<file path="src/rtl/host_io_pkg.sv">
// Shared types and default addresses for the host load/run/unload sequencer.
// Sequencer states are listed in the order a normal transaction visits them.
package host_io_pkg;

  typedef enum logic [3:0] {
    IDLE,
    WR_XLO,
    WR_XHI,
    CLR_YLO,
    CLR_YHI,
    START,
    ARM,
    WAIT_DONE,
    RD_YLO,
    RD_YHI,
    OUT
  } state_t;

  localparam logic [7:0] X_LO_ADDR_DEF      = 8'h00;
  localparam logic [7:0] X_HI_ADDR_DEF      = 8'h01;
  localparam logic [7:0] Y_LO_ADDR_DEF      = 8'h02;
  localparam logic [7:0] Y_HI_ADDR_DEF      = 8'h03;
  localparam int         TIMEOUT_CYCLES_DEF = 1000;
  localparam int         CNT_W_DEF          = 10;

endpackage

</file>
<file path="src/rtl/host_io_seq.sv">
// Host-side sequencer: loads operand X into data memory, starts the core,
// waits for done (with timeout) and returns result Y over a valid/ready port.
module host_io_seq
  import host_io_pkg::*;
#(
  parameter logic [7:0] X_LO_ADDR      = X_LO_ADDR_DEF,
  parameter logic [7:0] X_HI_ADDR      = X_HI_ADDR_DEF,
  parameter logic [7:0] Y_LO_ADDR      = Y_LO_ADDR_DEF,
  parameter logic [7:0] Y_HI_ADDR      = Y_HI_ADDR_DEF,
  parameter int         TIMEOUT_CYCLES = TIMEOUT_CYCLES_DEF,
  parameter int         CNT_W          = CNT_W_DEF
) (
  input  logic        clk,
  input  logic        reset,
  input  logic        in_valid,
  output logic        in_ready,
  input  logic [15:0] in_x,
  output logic        out_valid,
  input  logic        out_ready,
  output logic [15:0] out_y,
  output logic        out_err,
  output logic        mem_we,
  output logic [7:0]  mem_addr,
  output logic [7:0]  mem_wdata,
  input  logic [7:0]  mem_rdata,
  output logic        cpu_start,
  input  logic        cpu_done,
  output logic        busy
);

  state_t           r_state;
  state_t           w_next;
  logic [15:0]      r_x;
  logic [15:0]      r_y;
  logic             r_err;
  logic [CNT_W-1:0] r_cnt;
  logic             w_limit;

  assign w_limit = (r_cnt == CNT_W'(TIMEOUT_CYCLES - 1));
  assign out_y   = r_y;
  assign out_err = r_err;

  always_ff @(posedge clk or posedge reset) begin
    if (reset) r_state <= IDLE;
    else       r_state <= w_next;
  end

  // Outputs decode from state only; the handshake inputs affect next state alone.
  always_comb begin
    w_next    = r_state;
    in_ready  = 1'b0;
    out_valid = 1'b0;
    mem_we    = 1'b0;
    mem_addr  = 8'h00;
    mem_wdata = 8'h00;
    cpu_start = 1'b0;
    busy      = (r_state != IDLE);
    case (r_state)
      IDLE: begin
        in_ready = 1'b1;
        if (in_valid) w_next = WR_XLO;
      end
      WR_XLO: begin
        mem_we    = 1'b1;
        mem_addr  = X_LO_ADDR;
        mem_wdata = r_x[7:0];
        w_next    = WR_XHI;
      end
      WR_XHI: begin
        mem_we    = 1'b1;
        mem_addr  = X_HI_ADDR;
        mem_wdata = r_x[15:8];
        w_next    = CLR_YLO;
      end
      CLR_YLO: begin
        mem_we   = 1'b1;
        mem_addr = Y_LO_ADDR;
        w_next   = CLR_YHI;
      end
      CLR_YHI: begin
        mem_we   = 1'b1;
        mem_addr = Y_HI_ADDR;
        w_next   = START;
      end
      START: begin
        cpu_start = 1'b1;
        w_next    = ARM;
      end
      // A done still high from the previous run must fall before we trust a rise.
      ARM: begin
        if (!cpu_done)    w_next = WAIT_DONE;
        else if (w_limit) w_next = OUT;
      end
      WAIT_DONE: begin
        if (cpu_done)     w_next = RD_YLO;
        else if (w_limit) w_next = OUT;
      end
      RD_YLO: begin
        mem_addr = Y_LO_ADDR;
        w_next   = RD_YHI;
      end
      RD_YHI: begin
        mem_addr = Y_HI_ADDR;
        w_next   = OUT;
      end
      OUT: begin
        out_valid = 1'b1;
        if (out_ready) w_next = IDLE;
      end
      default: w_next = IDLE;
    endcase
  end

  always_ff @(posedge clk) begin
    if (r_state == IDLE && in_valid) r_x <= in_x;
  end

  always_ff @(posedge clk or posedge reset) begin
    if (reset) begin
      r_y   <= 16'h0000;
      r_err <= 1'b0;
      r_cnt <= '0;
    end else begin
      case (r_state)
        IDLE:   if (in_valid) r_err <= 1'b0;
        START:  r_cnt <= '0;
        ARM, WAIT_DONE: begin
          r_cnt <= r_cnt + 1'b1;
          // Leaving the wait straight to OUT means the limit expired.
          if (w_next == OUT) begin
            r_err <= 1'b1;
            r_y   <= 16'h0000;
          end
        end
        RD_YLO: r_y[7:0]  <= mem_rdata;
        RD_YHI: r_y[15:8] <= mem_rdata;
        default: ;
      endcase
    end
  end

endmodule

</file>
<file path="config.mk">
export PLATFORM = asap7
export DESIGN_NAME = host_io_seq
export DESIGN_NICKNAME = d
export VERILOG_FILES = /design/src/rtl/host_io_pkg.sv /design/src/rtl/host_io_seq.sv
export SDC_FILE = /design/constraint.sdc
export NUM_CORES = 1
export LEC_CHECK = 0
export ABC_AREA = 1
export ABC_CLOCK_PERIOD_IN_PS = 430
export BUFFER_PORTS_ARGS = -buffer_cell BUFx2_ASAP7_75t_R
export CAP_MARGIN = 10
export CORE_MARGIN = 2.5
export CORE_UTILIZATION = 56
export CORNER = TC
export CTS_BUF_LIST = BUFx4_ASAP7_75t_R
export CTS_CLUSTER_DIAMETER = 5
export DETAILED_ROUTE_END_ITERATION = 10
export PLACE_DENSITY_LB_ADDON = 0.3
export SLEW_MARGIN = 20
export SYNTH_ARGS = -nofsm -noshare
export SYNTH_HDL_FRONTEND = slang
export SYNTH_SLANG_ARGS = --single-unit
export TNS_END_PERCENT = 20
</file>
<file path="constraint.sdc">
# times in ps, capacitances in fF
create_clock -name clk -period 430 [get_ports clk]
set_input_delay 21.5 -clock clk [delete_from_list [all_inputs] [get_ports clk]]
set_output_delay 21.5 -clock clk [all_outputs]
set_load 2 [all_outputs]
</file>
==> results of run 1 <==
-- report_power, final --
group / internal, mW / total [mW] / switching (mW)
clock: 0.0232 / 0.0651 / 0.0419
combinational: 0.130 / 0.312 / 0.183
sequential: 0.194 / 0.235 / 0.0405
-- area by class of cell --
| class | count | area [um2] |
|---|---|---|
| repair buffers | 92 | 6.867 |
| multi-input cells | 158 | 16.04 |
| tie cells | 37 | 1.618 |
| well taps | 58 | 1.691 |
| fillers | 335 | 16.46 |
| inverters | 61 | 2.799 |
| clock buffers | 5 | 0.5103 |
| clock inverters | 3 | 0.1750 |
| flip-flops and latches | 47 | 16.42 |
-- registers in the layout (all words and copies together), names as in the netlist --
name / cells
out_y: 16
r_x: 16
r_cnt: 10
r_state: 4
out_err: 1
-- what timing repair did --
item	4_1_cts	5_1_grt
endpoints found under the hold margin	41	1
resized for setup	0	0
hold buffers	28	1
-- layer usage --
layer  part of all wire  vias up  track usage
M1                    -     1087            -
M2                 0.29     1447       0.1093
M3                 0.48      197       0.1213
M4                 0.14       52      0.03890
M5                0.088        0      0.03096
M6                    0        0            0
M7                    0        -            0
-- worst paths after layout --
check	from	end	cells past startpoint
min reg2reg	out_y[6]	out_y[6]	1
max reg2reg	r_state[1]	out_y[9]	8
min in group asynchronous	reset	r_cnt[5]	4
max in group asynchronous	reset	out_y[15]	6
max	r_state[0]	mem_we	5
min	mem_rdata[4]	out_y[4]	4
-- metrics by stage --
stage	setup slack, ps	util
floorplan	144.3	-
global placement	113.7	0.6876
detailed placement	108.8	0.6922
CTS	100.8	0.7358
global route	89.75	0.7370
finish	102.1	0.7370
-- placed cells by master (no fill, tap or decap), drive strengths merged --
cell       netlist  final
BUF             11     97
INV             61     64
NAND2           37     37
DFFASRHQN       31     31
TIEHI            1     31
AO21            23     23
NOR2            21     21
OAI21           20     20
AND3            20     20
DFFHQN          16     16
AO32            10     10
TIELO            1      6
OR3              5      5
AND2             5      5
AOI21            4      4
NAND3            4      4
OA21             3      3
OR4              1      1
XOR2             1      1
OAI22            1      1
AOI22            1      1
AOI211           1      1
OR2              1      1
-- worst max-delay path, stage by stage (launching register included) --
cell and delay, ps:
DFFASRHQNx1 95, NAND2x2 41, NOR2x1 25, AO21x1 33
OR3x1 30, BUFx2 23
-- kinds of logic after synthesis --
group	count (synthesis)	share of synthesized area
compound gates	63	0.1863
xor+xnor	1	0.004427
buf+inv	72	0.1018
flops	47	0.4531
other cells	2	0.002414
simple gates	94	0.2519
==> impl_metrics.csv, run 1 <==
group,metric,value,unit
placed_design,detailed_place_hpwl,651.3,um
timing,hold_ws,0.8995,ps
detailed_routing,first_iter_violations,60,
cells_and_area,diodes,0,
critical_path,crit_type,"reg2out",
detailed_routing,vias,2783,
timing,setup-tns-final,0,ps
placed_design,place_congestion,0.5420,
timing,fin_skew,3.319,ps
synth,netlist_area,36.23,um2
synth,ys.flop_type,"DFFASRHQNx1",
cells_and_area,final_cell_area,46.12,um2
floorplan,die_x,13.04,um
critical_path,end_kind,"output pin",
power_and_ir_drop,leakagePower,33.97,nW
timing,fin_crit,327.9,ps
timing,fmax,3050,MHz
detailed_routing,ant_nets,0,
floorplan,initial_core_util,0.5790,
timing,final_hold_viol_count,0,
synth,netlist.area_leader.share,0.3243,
critical_path,crit_required,409,ps
clock_network,clk_path_buf_depth,2,
floorplan,rows,29,
critical_path,regToRegSetupSlack,108,ps
cells_and_area,instances_no_fill,461,
critical_path,startpoint_type,"flop",
global_route,grt_usage,0.06117,
synth,ys_seq_elements,47,
timing,setup_viol,0,
floorplan,die_area,170.1,um2
clock_network,cts_made_buffers,5,
power_and_ir_drop,p_per_area,13280,nW/um2
cells_and_area,syn2layout_area_growth,27.28,%
synth,yosysMostFrequentCell,"INVx1",
floorplan,die_y,13.04,um
cells_and_area,drive_above_1_share,0.3027,
synth,yosys_warnings,1,
critical_path,path_max_fanout,5,
placed_design,postPlaceCellArea,43.32,um2
synth,synth_common_cells,"INVx1 (56), NAND2x1 (32), DFFASRHQNx1 (31)",
floorplan,pin_count,67,
detailed_routing,route.m4.wl,115,um
clock_network,insertion_delay,58,ps
synth,synthTopCellsByArea,"DFFASRHQNx1 (32%), DFFHQNx1 (13%), NAND2x1 (7.7%)",
clock_network,cts_tree,"built",
detailed_routing,drt-wirelength-per-cell,1.807,um
run_status,status,"finished, final reports clean",
detailed_routing,vias_per_cell,6.037,
synth,ys_seq_area_frac,0.4531,
detailed_routing,wl_m2,240,um
timing,grt_setup_unrepaired,"no",
clock_network,cts_num_sinks,47,
timing,slew_headroom,0.7032,
power_and_ir_drop,power.total,0.6122,mW
placed_design,numPortBuffers,60,
detailed_routing,wl_m3,404,um
global_route,grt_pass1_vias,2735,
detailed_routing,drtPass1Iterations,3,
clock_network,cts.clk_slew.worst_paths,27,ps
synth,synth_cell_types,32,
timing,fin_crit_sh,0.7625,
floorplan,core-area,62.58,um2
placed_design,place_inst,424,
clock_network,root_buffer,"BUFx4",
cells_and_area,finalNetCount,431,
power_and_ir_drop,peakVddDrop,3.020,mV
critical_path,worstPathArrival,306,ps
synth,syn_avg_cell_area,0.1299,um2
hold_path,min_path_type,"in2reg",
timing,worst_slew_pin_slew,94.98,ps
synth,yosys.area.top_type,"DFFASRHQNx1",
clock_network,h-tree-depth,2,
run,cap_violations,0,
global_route,grt.overflow.total,0,
detailed_routing,remaining_drc_errors,0,
detailed_routing,routed_wl,833,um
synth,netlist_instances,279,
synth,async_flop_share,0.6596,
clock_network,postCtsSetupRepairBufs,0,
global_route,grt_max_degree,19,
timing,drv_slew,0,
global_route,grt_pass1_wl,1.328,mm
No activity file was read; power rests on OpenSTA's default activity.
==> run 2, diff against run 1 <==
--- a/config.mk
+++ b/config.mk
@@ -5,12 +5,12 @@
 export SDC_FILE = /design/constraint.sdc
 export NUM_CORES = 1
 export LEC_CHECK = 0
-export ABC_AREA = 1
-export ABC_CLOCK_PERIOD_IN_PS = 430
+export ABC_AREA = 0
+export ABC_CLOCK_PERIOD_IN_PS = 300
 export BUFFER_PORTS_ARGS = -buffer_cell BUFx2_ASAP7_75t_R
 export CAP_MARGIN = 10
 export CORE_MARGIN = 2.5
-export CORE_UTILIZATION = 56
+export CORE_UTILIZATION = 50
 export CORNER = TC
 export CTS_BUF_LIST = BUFx4_ASAP7_75t_R
 export CTS_CLUSTER_DIAMETER = 5
==> constraint.sdc (replaced) <==
# times in ps, capacitances in fF
create_clock -name clk -period 300 [get_ports clk]
set_input_delay 15 -clock clk [delete_from_list [all_inputs] [get_ports clk]]
set_output_delay 15 -clock clk [all_outputs]
set_load 2 [all_outputs]
==> impl_metrics.csv, run 2 <==
group,metric,value,unit
timing,final_hold_viol_count,0,
global_route,grt.overflow.total,0,
run_status,status,"finished, final reports clean",
clock_network,cts_tree,"built",
power_and_ir_drop,sw_frac_of_total,0.3851,
power_and_ir_drop,leakagePower,32.58,nW
synth,yosysMostFrequentCell,"DFFASRHQNx1",
synth,synth_cell_types,27,
synth,async_flop_share,0.6596,
floorplan,rows,29,
cells_and_area,final_common_cell,"BUFx2",
synth,syn_avg_cell_area,0.1429,um2
power_and_ir_drop,comb_power_share,0.535,
timing,worst_slew_pin_slew,92.09,ps
synth,yosys_warnings,1,
cells_and_area,syn2layout_area_growth,37.34,%
placed_design,detailed_place_hpwl,582.7,um
synth,ys_seq_area_frac,0.4993,
clock_network,cts_num_sinks,47,
timing,fmax,3405,MHz
synth,yosys.area.top_type,"DFFASRHQNx1",
global_route,grt_max_degree,32,
timing,drv_slew,0,
critical_path,worstPathArrival,279,ps
global_route,grt_pass1_vias,2473,
critical_path,crit_required,285,ps
critical_path,critical_path.reg2reg.endpoint,"out_y[6]",
critical_path,crit_type,"reg2out",
power_and_ir_drop,p_per_area,20870,nW/um2
detailed_routing,routed_wl,783,um
timing,fin_crit_sh,0.9788,
detailed_routing,vias_per_cell,6.018,
cells_and_area,finalNetCount,407,
clock_network,cts.clk_slew.worst_paths,26,ps
global_route,grt_usage,0.05435,
cells_and_area,layout_common_cells,"BUFx2 (112), DFFASRHQNx1 (31), TIEHIx1 (31), INVx1 (28), AO21x1 (21)",
timing,setup-tns-final,0,ps
power_and_ir_drop,p_clk_frac,0.100,
timing,slew_headroom,0.7122,
critical_path,end_kind,"output pin",
critical_path,rr_worst_depth,5,
critical_path,regToRegSetupSlack,15,ps
detailed_routing,drt-wirelength-per-cell,1.792,um
critical_path,path_max_fanout,21,
timing,hold_ws,5.961,ps
clock_network,insertion_delay,57,ps
clock_network,h-tree-depth,2,
placed_design,numPortBuffers,60,
hold_path,min_path_type,"in2async",
floorplan,pin_count,67,
power_and_ir_drop,peakVddDrop,4.889,mV
critical_path,r2r_start,"r_cnt[9]",
placed_design,place_congestion,0.5105,
synth,ys_seq_elements,47,
power_and_ir_drop,p_int,0.5794,mW
timing,fin_crit,293.6,ps
synth,netlist.area_leader.share,0.3574,
floorplan,die_x,13.11,um
global_route,grt_pass1_wl,1.208,mm
power_and_ir_drop,switchingPower,0.3630,mW
detailed_routing,drtPass1Iterations,3,
critical_path,startpoint_type,"flop",
detailed_routing,first_iter_violations,47,
detailed_routing,remaining_drc_errors,0,
timing,fin_skew,3.813,ps
synth,synth_common_cells,"DFFASRHQNx1 (31), INVx1 (28), AO21x1 (21)",
synth,netlist_area,32.88,um2
synth,ys.flop_type,"DFFASRHQNx1",
cells_and_area,diodes,0,
cells_and_area,drive_above_1_share,0.4354,
cells_and_area,fillers,323,
detailed_routing,ant_nets,0,
floorplan,die_area,171.8,um2
power_and_ir_drop,seqPwrFrac,0.366,
clock_network,cts_made_buffers,5,
synth,synthTopCellsByArea,"DFFASRHQNx1 (36%), DFFHQNx1 (14%), AO32x1 (7.1%)",
floorplan,core-area,63.00,um2
clock_network,clk_path_buf_depth,2,
run,cap_violations,0,
synth,netlist_instances,230,
floorplan,initial_core_util,0.5219,
floorplan,die_y,13.11,um
clock_network,root_buffer,"BUFx4",
timing,setup_viol,0,
detailed_routing,vias,2630,
timing,grt_setup_unrepaired,"no",
[run 2: worst max path at each step]
stage	cells past startpoint	to	startpoint	slack, ps
finish	5	mem_addr[1]	r_state[2]	6
global route	4	mem_wdata[1]	r_state[1]	0.3
CTS	5	mem_wdata[7]	r_state[1]	0.3
detailed placement	5	out_y[6]	r_cnt[9]	19
global placement	5	out_y[5]	r_cnt[8]	22
floorplan	6	r_cnt[8]	r_cnt[0]	5
[run 2: cell type report]
type | count | area (um2) | share of cell area
tap | 58 | 1.691 | 0.03746
tie | 37 | 1.618 | 0.03584
multi-input combinational | 133 | 13.95 | 0.3090
clock inverter | 2 | 0.1166 | 0.002583
inverter | 29 | 1.298 | 0.02874
clock buffer | 6 | 0.6124 | 0.01356
timing repair buffer | 125 | 9.448 | 0.2092
sequential | 47 | 16.42 | 0.3636
[run 2: through the flow]
step	power, mW	instances	util	area [um2]	setup WS, ps
after global placement	0.8172	375	0.6367	40.11	22.15
after floorplan	0.7044	265	-	34.41	5.100
after CTS	0.9353	435	0.7116	44.83	0.3128
after global routing	0.9806	437	0.7167	45.15	0.2917
after detailed placement	0.8225	375	0.6367	40.11	18.63
final	0.9424	437	0.7167	45.15	6.356
[run 2: logic make-up (layout without fill, tap and decap cells)]
family / after synthesis / in the layout / share of synthesized area
AOI/OAI and AO/OA: 70 / 70 / 0.2399
and+or+nand+nor: 60 / 60 / 0.1623
buffers and inverters: 48 / 162 / 0.08115
DFF: 47 / 47 / 0.4993
xor gates and xnor gates: 3 / 3 / 0.01463
other: 2 / 37 / 0.002661
[run 2: worst max-delay path, stage by stage (launching register included)]
cell         delay [ps]
DFFASRHQNx1          78
BUFx6f               32
AND2x4               30
AO21x1               27
AO32x1               29
BUFx2                23
[run 2: power groups by stage]
stage / sequential, mW / clock [mW] / combinational, mW
final: 0.345 / 0.0938 / 0.504
after global routing: 0.349 / 0.100 / 0.531
after CTS: 0.343 / 0.0954 / 0.497
after detailed placement: 0.349 / 0 / 0.473
after global placement: 0.348 / 0 / 0.469
after floorplan: 0.347 / 0 / 0.357
[run 2: timing repair]
action,CTS,global route
hold buffers,52,0
pin swaps,2,2
resized for setup,5,3
setup buffers,0,2
setup endpoints to repair,10,10
hold endpoints to repair,65,0
[run 2: per-layer routing]
layer,wire [um],up-vias,global-route usage
M6,0,0,0
M1,-,1054,-
M4,101,33,0.02974
M3,374,178,0.1100
M5,35,0,0.01564
M2,272,1365,0.1094
M7,0,-,0
==> run 3, diff against run 2 <==
--- a/config.mk
+++ b/config.mk
@@ -10,7 +10,7 @@
 export BUFFER_PORTS_ARGS = -buffer_cell BUFx2_ASAP7_75t_R
 export CAP_MARGIN = 10
 export CORE_MARGIN = 2.5
-export CORE_UTILIZATION = 50
+export CORE_UTILIZATION = 41
 export CORNER = TC
 export CTS_BUF_LIST = BUFx4_ASAP7_75t_R
 export CTS_CLUSTER_DIAMETER = 5
==> impl_metrics.csv, run 3 (synthesis gave the netlist of run 2 again) <==
group,metric,value,unit
detailed_routing,drt-wirelength-per-cell,1.780,um
timing,worst_slew_pin_slew,95.78,ps
critical_path,critical_path.reg2reg.endpoint,"out_y[9]",
power_and_ir_drop,sw_frac_of_total,0.3827,
floorplan,die_x,13.95,um
detailed_routing,vias,2721,
critical_path,r2r_start,"r_cnt[2]",
critical_path,path_max_fanout,8,
critical_path,critPathBufInv,2,
global_route,grt_pass1_wl,1.247,mm
clock_network,insertion_delay,58,ps
detailed_routing,remaining_drc_errors,0,
floorplan,die_y,13.95,um
detailed_routing,wl_m2,305,um
cells_and_area,drive_above_1_share,0.4456,
power_and_ir_drop,leakagePower,33.41,nW
timing,setup_viol,0,
critical_path,crit_slowest_cell,"DFFASRHQNx1",
critical_path,endpoint,"mem_wdata[5]",
power_and_ir_drop,p_per_area,20920,nW/um2
critical_path,regToRegSetupSlack,17,ps
floorplan,initial_core_util,0.4271,
power_and_ir_drop,peakVddDrop,4.667,mV
floorplan,rows,32,
clock_network,h-tree-depth,2,
run,cap_violations,0,
clock_network,cts_tree,"built",
run_status,status,"finished, final reports clean",
cells_and_area,finalNetCount,414,
cells_and_area,syn2layout_area_growth,39.38,%
placed_design,place_congestion,0.4984,
detailed_routing,route.m4.wl,83,um
detailed_routing,wl_m3,365,um
clock_network,cts.clk_slew.worst_paths,27,ps
detailed_routing,first_iter_violations,87,
critical_path,crit_cells,4,
timing,drv_slew,0,
clock_network,cts_made_buffers,5,
critical_path,crit_chain,"BUFx6f > OR4x2 > OAI22x1 > BUFx2",
cells_and_area,layout_common_cells,"BUFx2 (109), DFFASRHQNx1 (31), TIEHIx1 (31), INVx1 (27)",
critical_path,slowest_delay,73,ps
detailed_routing,drtPass1Iterations,3,
power_and_ir_drop,power.total,0.9587,mW
critical_path,crit_required,285,ps
floorplan,core-area,76.98,um2
floorplan,die_area,194.7,um2
timing,fin_crit_sh,0.9663,
timing,final_hold_viol_count,0,
critical_path,startpoint_type,"flop",
placed_design,pre_cts_ws,25.90,ps
power_and_ir_drop,seqPwrFrac,0.358,
timing,grt_setup_unrepaired,"no",
placed_design,detailed_place_hpwl,604.3,um
timing,fmax,3450,MHz
clock_network,clk_path_buf_depth,2,
critical_path,crit_type,"reg2out",
clock_network,root_buffer,"BUFx4",
cells_and_area,instances_no_fill,450,
timing,fin_crit,289.9,ps
critical_path,worstPathArrival,275,ps
critical_path,startpoint,"r_state[1]",
detailed_routing,routed_wl,801,um
cells_and_area,diodes,0,
placed_design,numPortBuffers,60,
detailed_routing,ant_nets,0,
power_and_ir_drop,p_clk_frac,0.101,
power_and_ir_drop,p_int,0.5917,mW
clock_network,cts_num_sinks,47,
global_route,grt_pass1_vias,2488,
critical_path,crit_family,"flip-flops",
global_route,grt_usage,0.04886,
power_and_ir_drop,switchingPower,0.3670,mW
critical_path,rr_worst_depth,5,
timing,setup_slack,10.11,ps
hold_path,min_path_type,"in2async",
global_route,grt.overflow.total,0,
placed_design,place_inst,387,
power_and_ir_drop,comb_power_share,0.541,
critical_path,end_kind,"output pin",
cells_and_area,fillers,432,
floorplan,pin_count,67,
timing,fin_skew,4.367,ps
detailed_routing,vias_per_cell,6.047,
cells_and_area,final_common_cell,"BUFx2",
timing,slew_headroom,0.7007,
timing,setup-tns-final,0,ps
global_route,grt_max_degree,32,
## run 3: changes by cell type in the layout (fill, tap and decap cells not counted), sizes merged
| cell | before | now |
|---|---|---|
| BUF | 131 | 138 |
## run 3: through the flow
stage	area, um2	utilization	hold slack (ps)
floorplan	34.41	-	23.20
global placement	40.81	0.5301	39.92
detailed placement	40.81	0.5301	40.23
CTS	45.66	0.5932	4.388
global route	45.82	0.5953	4.976
finish	45.82	0.5953	3.982
## run 3: worst register-to-register path, stage by stage (launching register included)
cell	delay, ps
DFFASRHQNx1	69
OR3x1	43
OR5x1	54
OR3x1	40
AO22x2	38
AO32x1	35
## run 3: what timing repair did
item	CTS	global route
setup buffers	4	1
hold buffers	50	0
pin swaps	2	4
endpoints found under the hold margin	65	0
setup endpoints to repair	10	9
gates resized for setup	3	4
## run 3: final cells by class
| cell class | count | area [um2] | share of cell area |
|---|---|---|---|
| clock buffer | 6 | 0.6124 | 0.01336 |
| clock inverter | 2 | 0.1166 | 0.002545 |
| inverter | 29 | 1.312 | 0.02864 |
| multi-input combinational | 133 | 13.84 | 0.3019 |
| sequential | 47 | 16.42 | 0.3583 |
| tap | 64 | 1.866 | 0.04073 |
| tie | 37 | 1.618 | 0.03532 |
| timing repair buffer | 132 | 10.05 | 0.2192 |
## run 3: how the worst min path moves through the flow
| stage | to | slack (ps) | depth (start not counted) |
|---|---|---|---|
| after floorplan | r_x[4] | 23 | 1 |
| after global placement | r_x[6] | 40 | 2 |
| after detailed placement | r_x[9] | 40 | 2 |
| after CTS | r_x[7] | 4 | 4 |
| after global routing | r_x[7] | 5 | 4 |
| final | out_y[14] | 4 | 4 |
## run 3: power by group through the flow
stage / Combinational, mW / Clock [mW] / Sequential, mW
after floorplan: 0.357 / 0 / 0.347
after global placement: 0.478 / 0 / 0.353
after detailed placement: 0.481 / 0 / 0.354
after CTS: 0.518 / 0.0981 / 0.343
after global routing: 0.545 / 0.103 / 0.349
final: 0.519 / 0.0964 / 0.344
## run 3: routing by layer
metal  part of all wire  vias up  track usage
M7                    0        -            0
M6                    0        0            0
M5                0.060        0      0.02227
M4                 0.10       45      0.02186
M3                 0.46      151      0.09190
M2                 0.38     1457       0.1032
M1                    -     1068            -
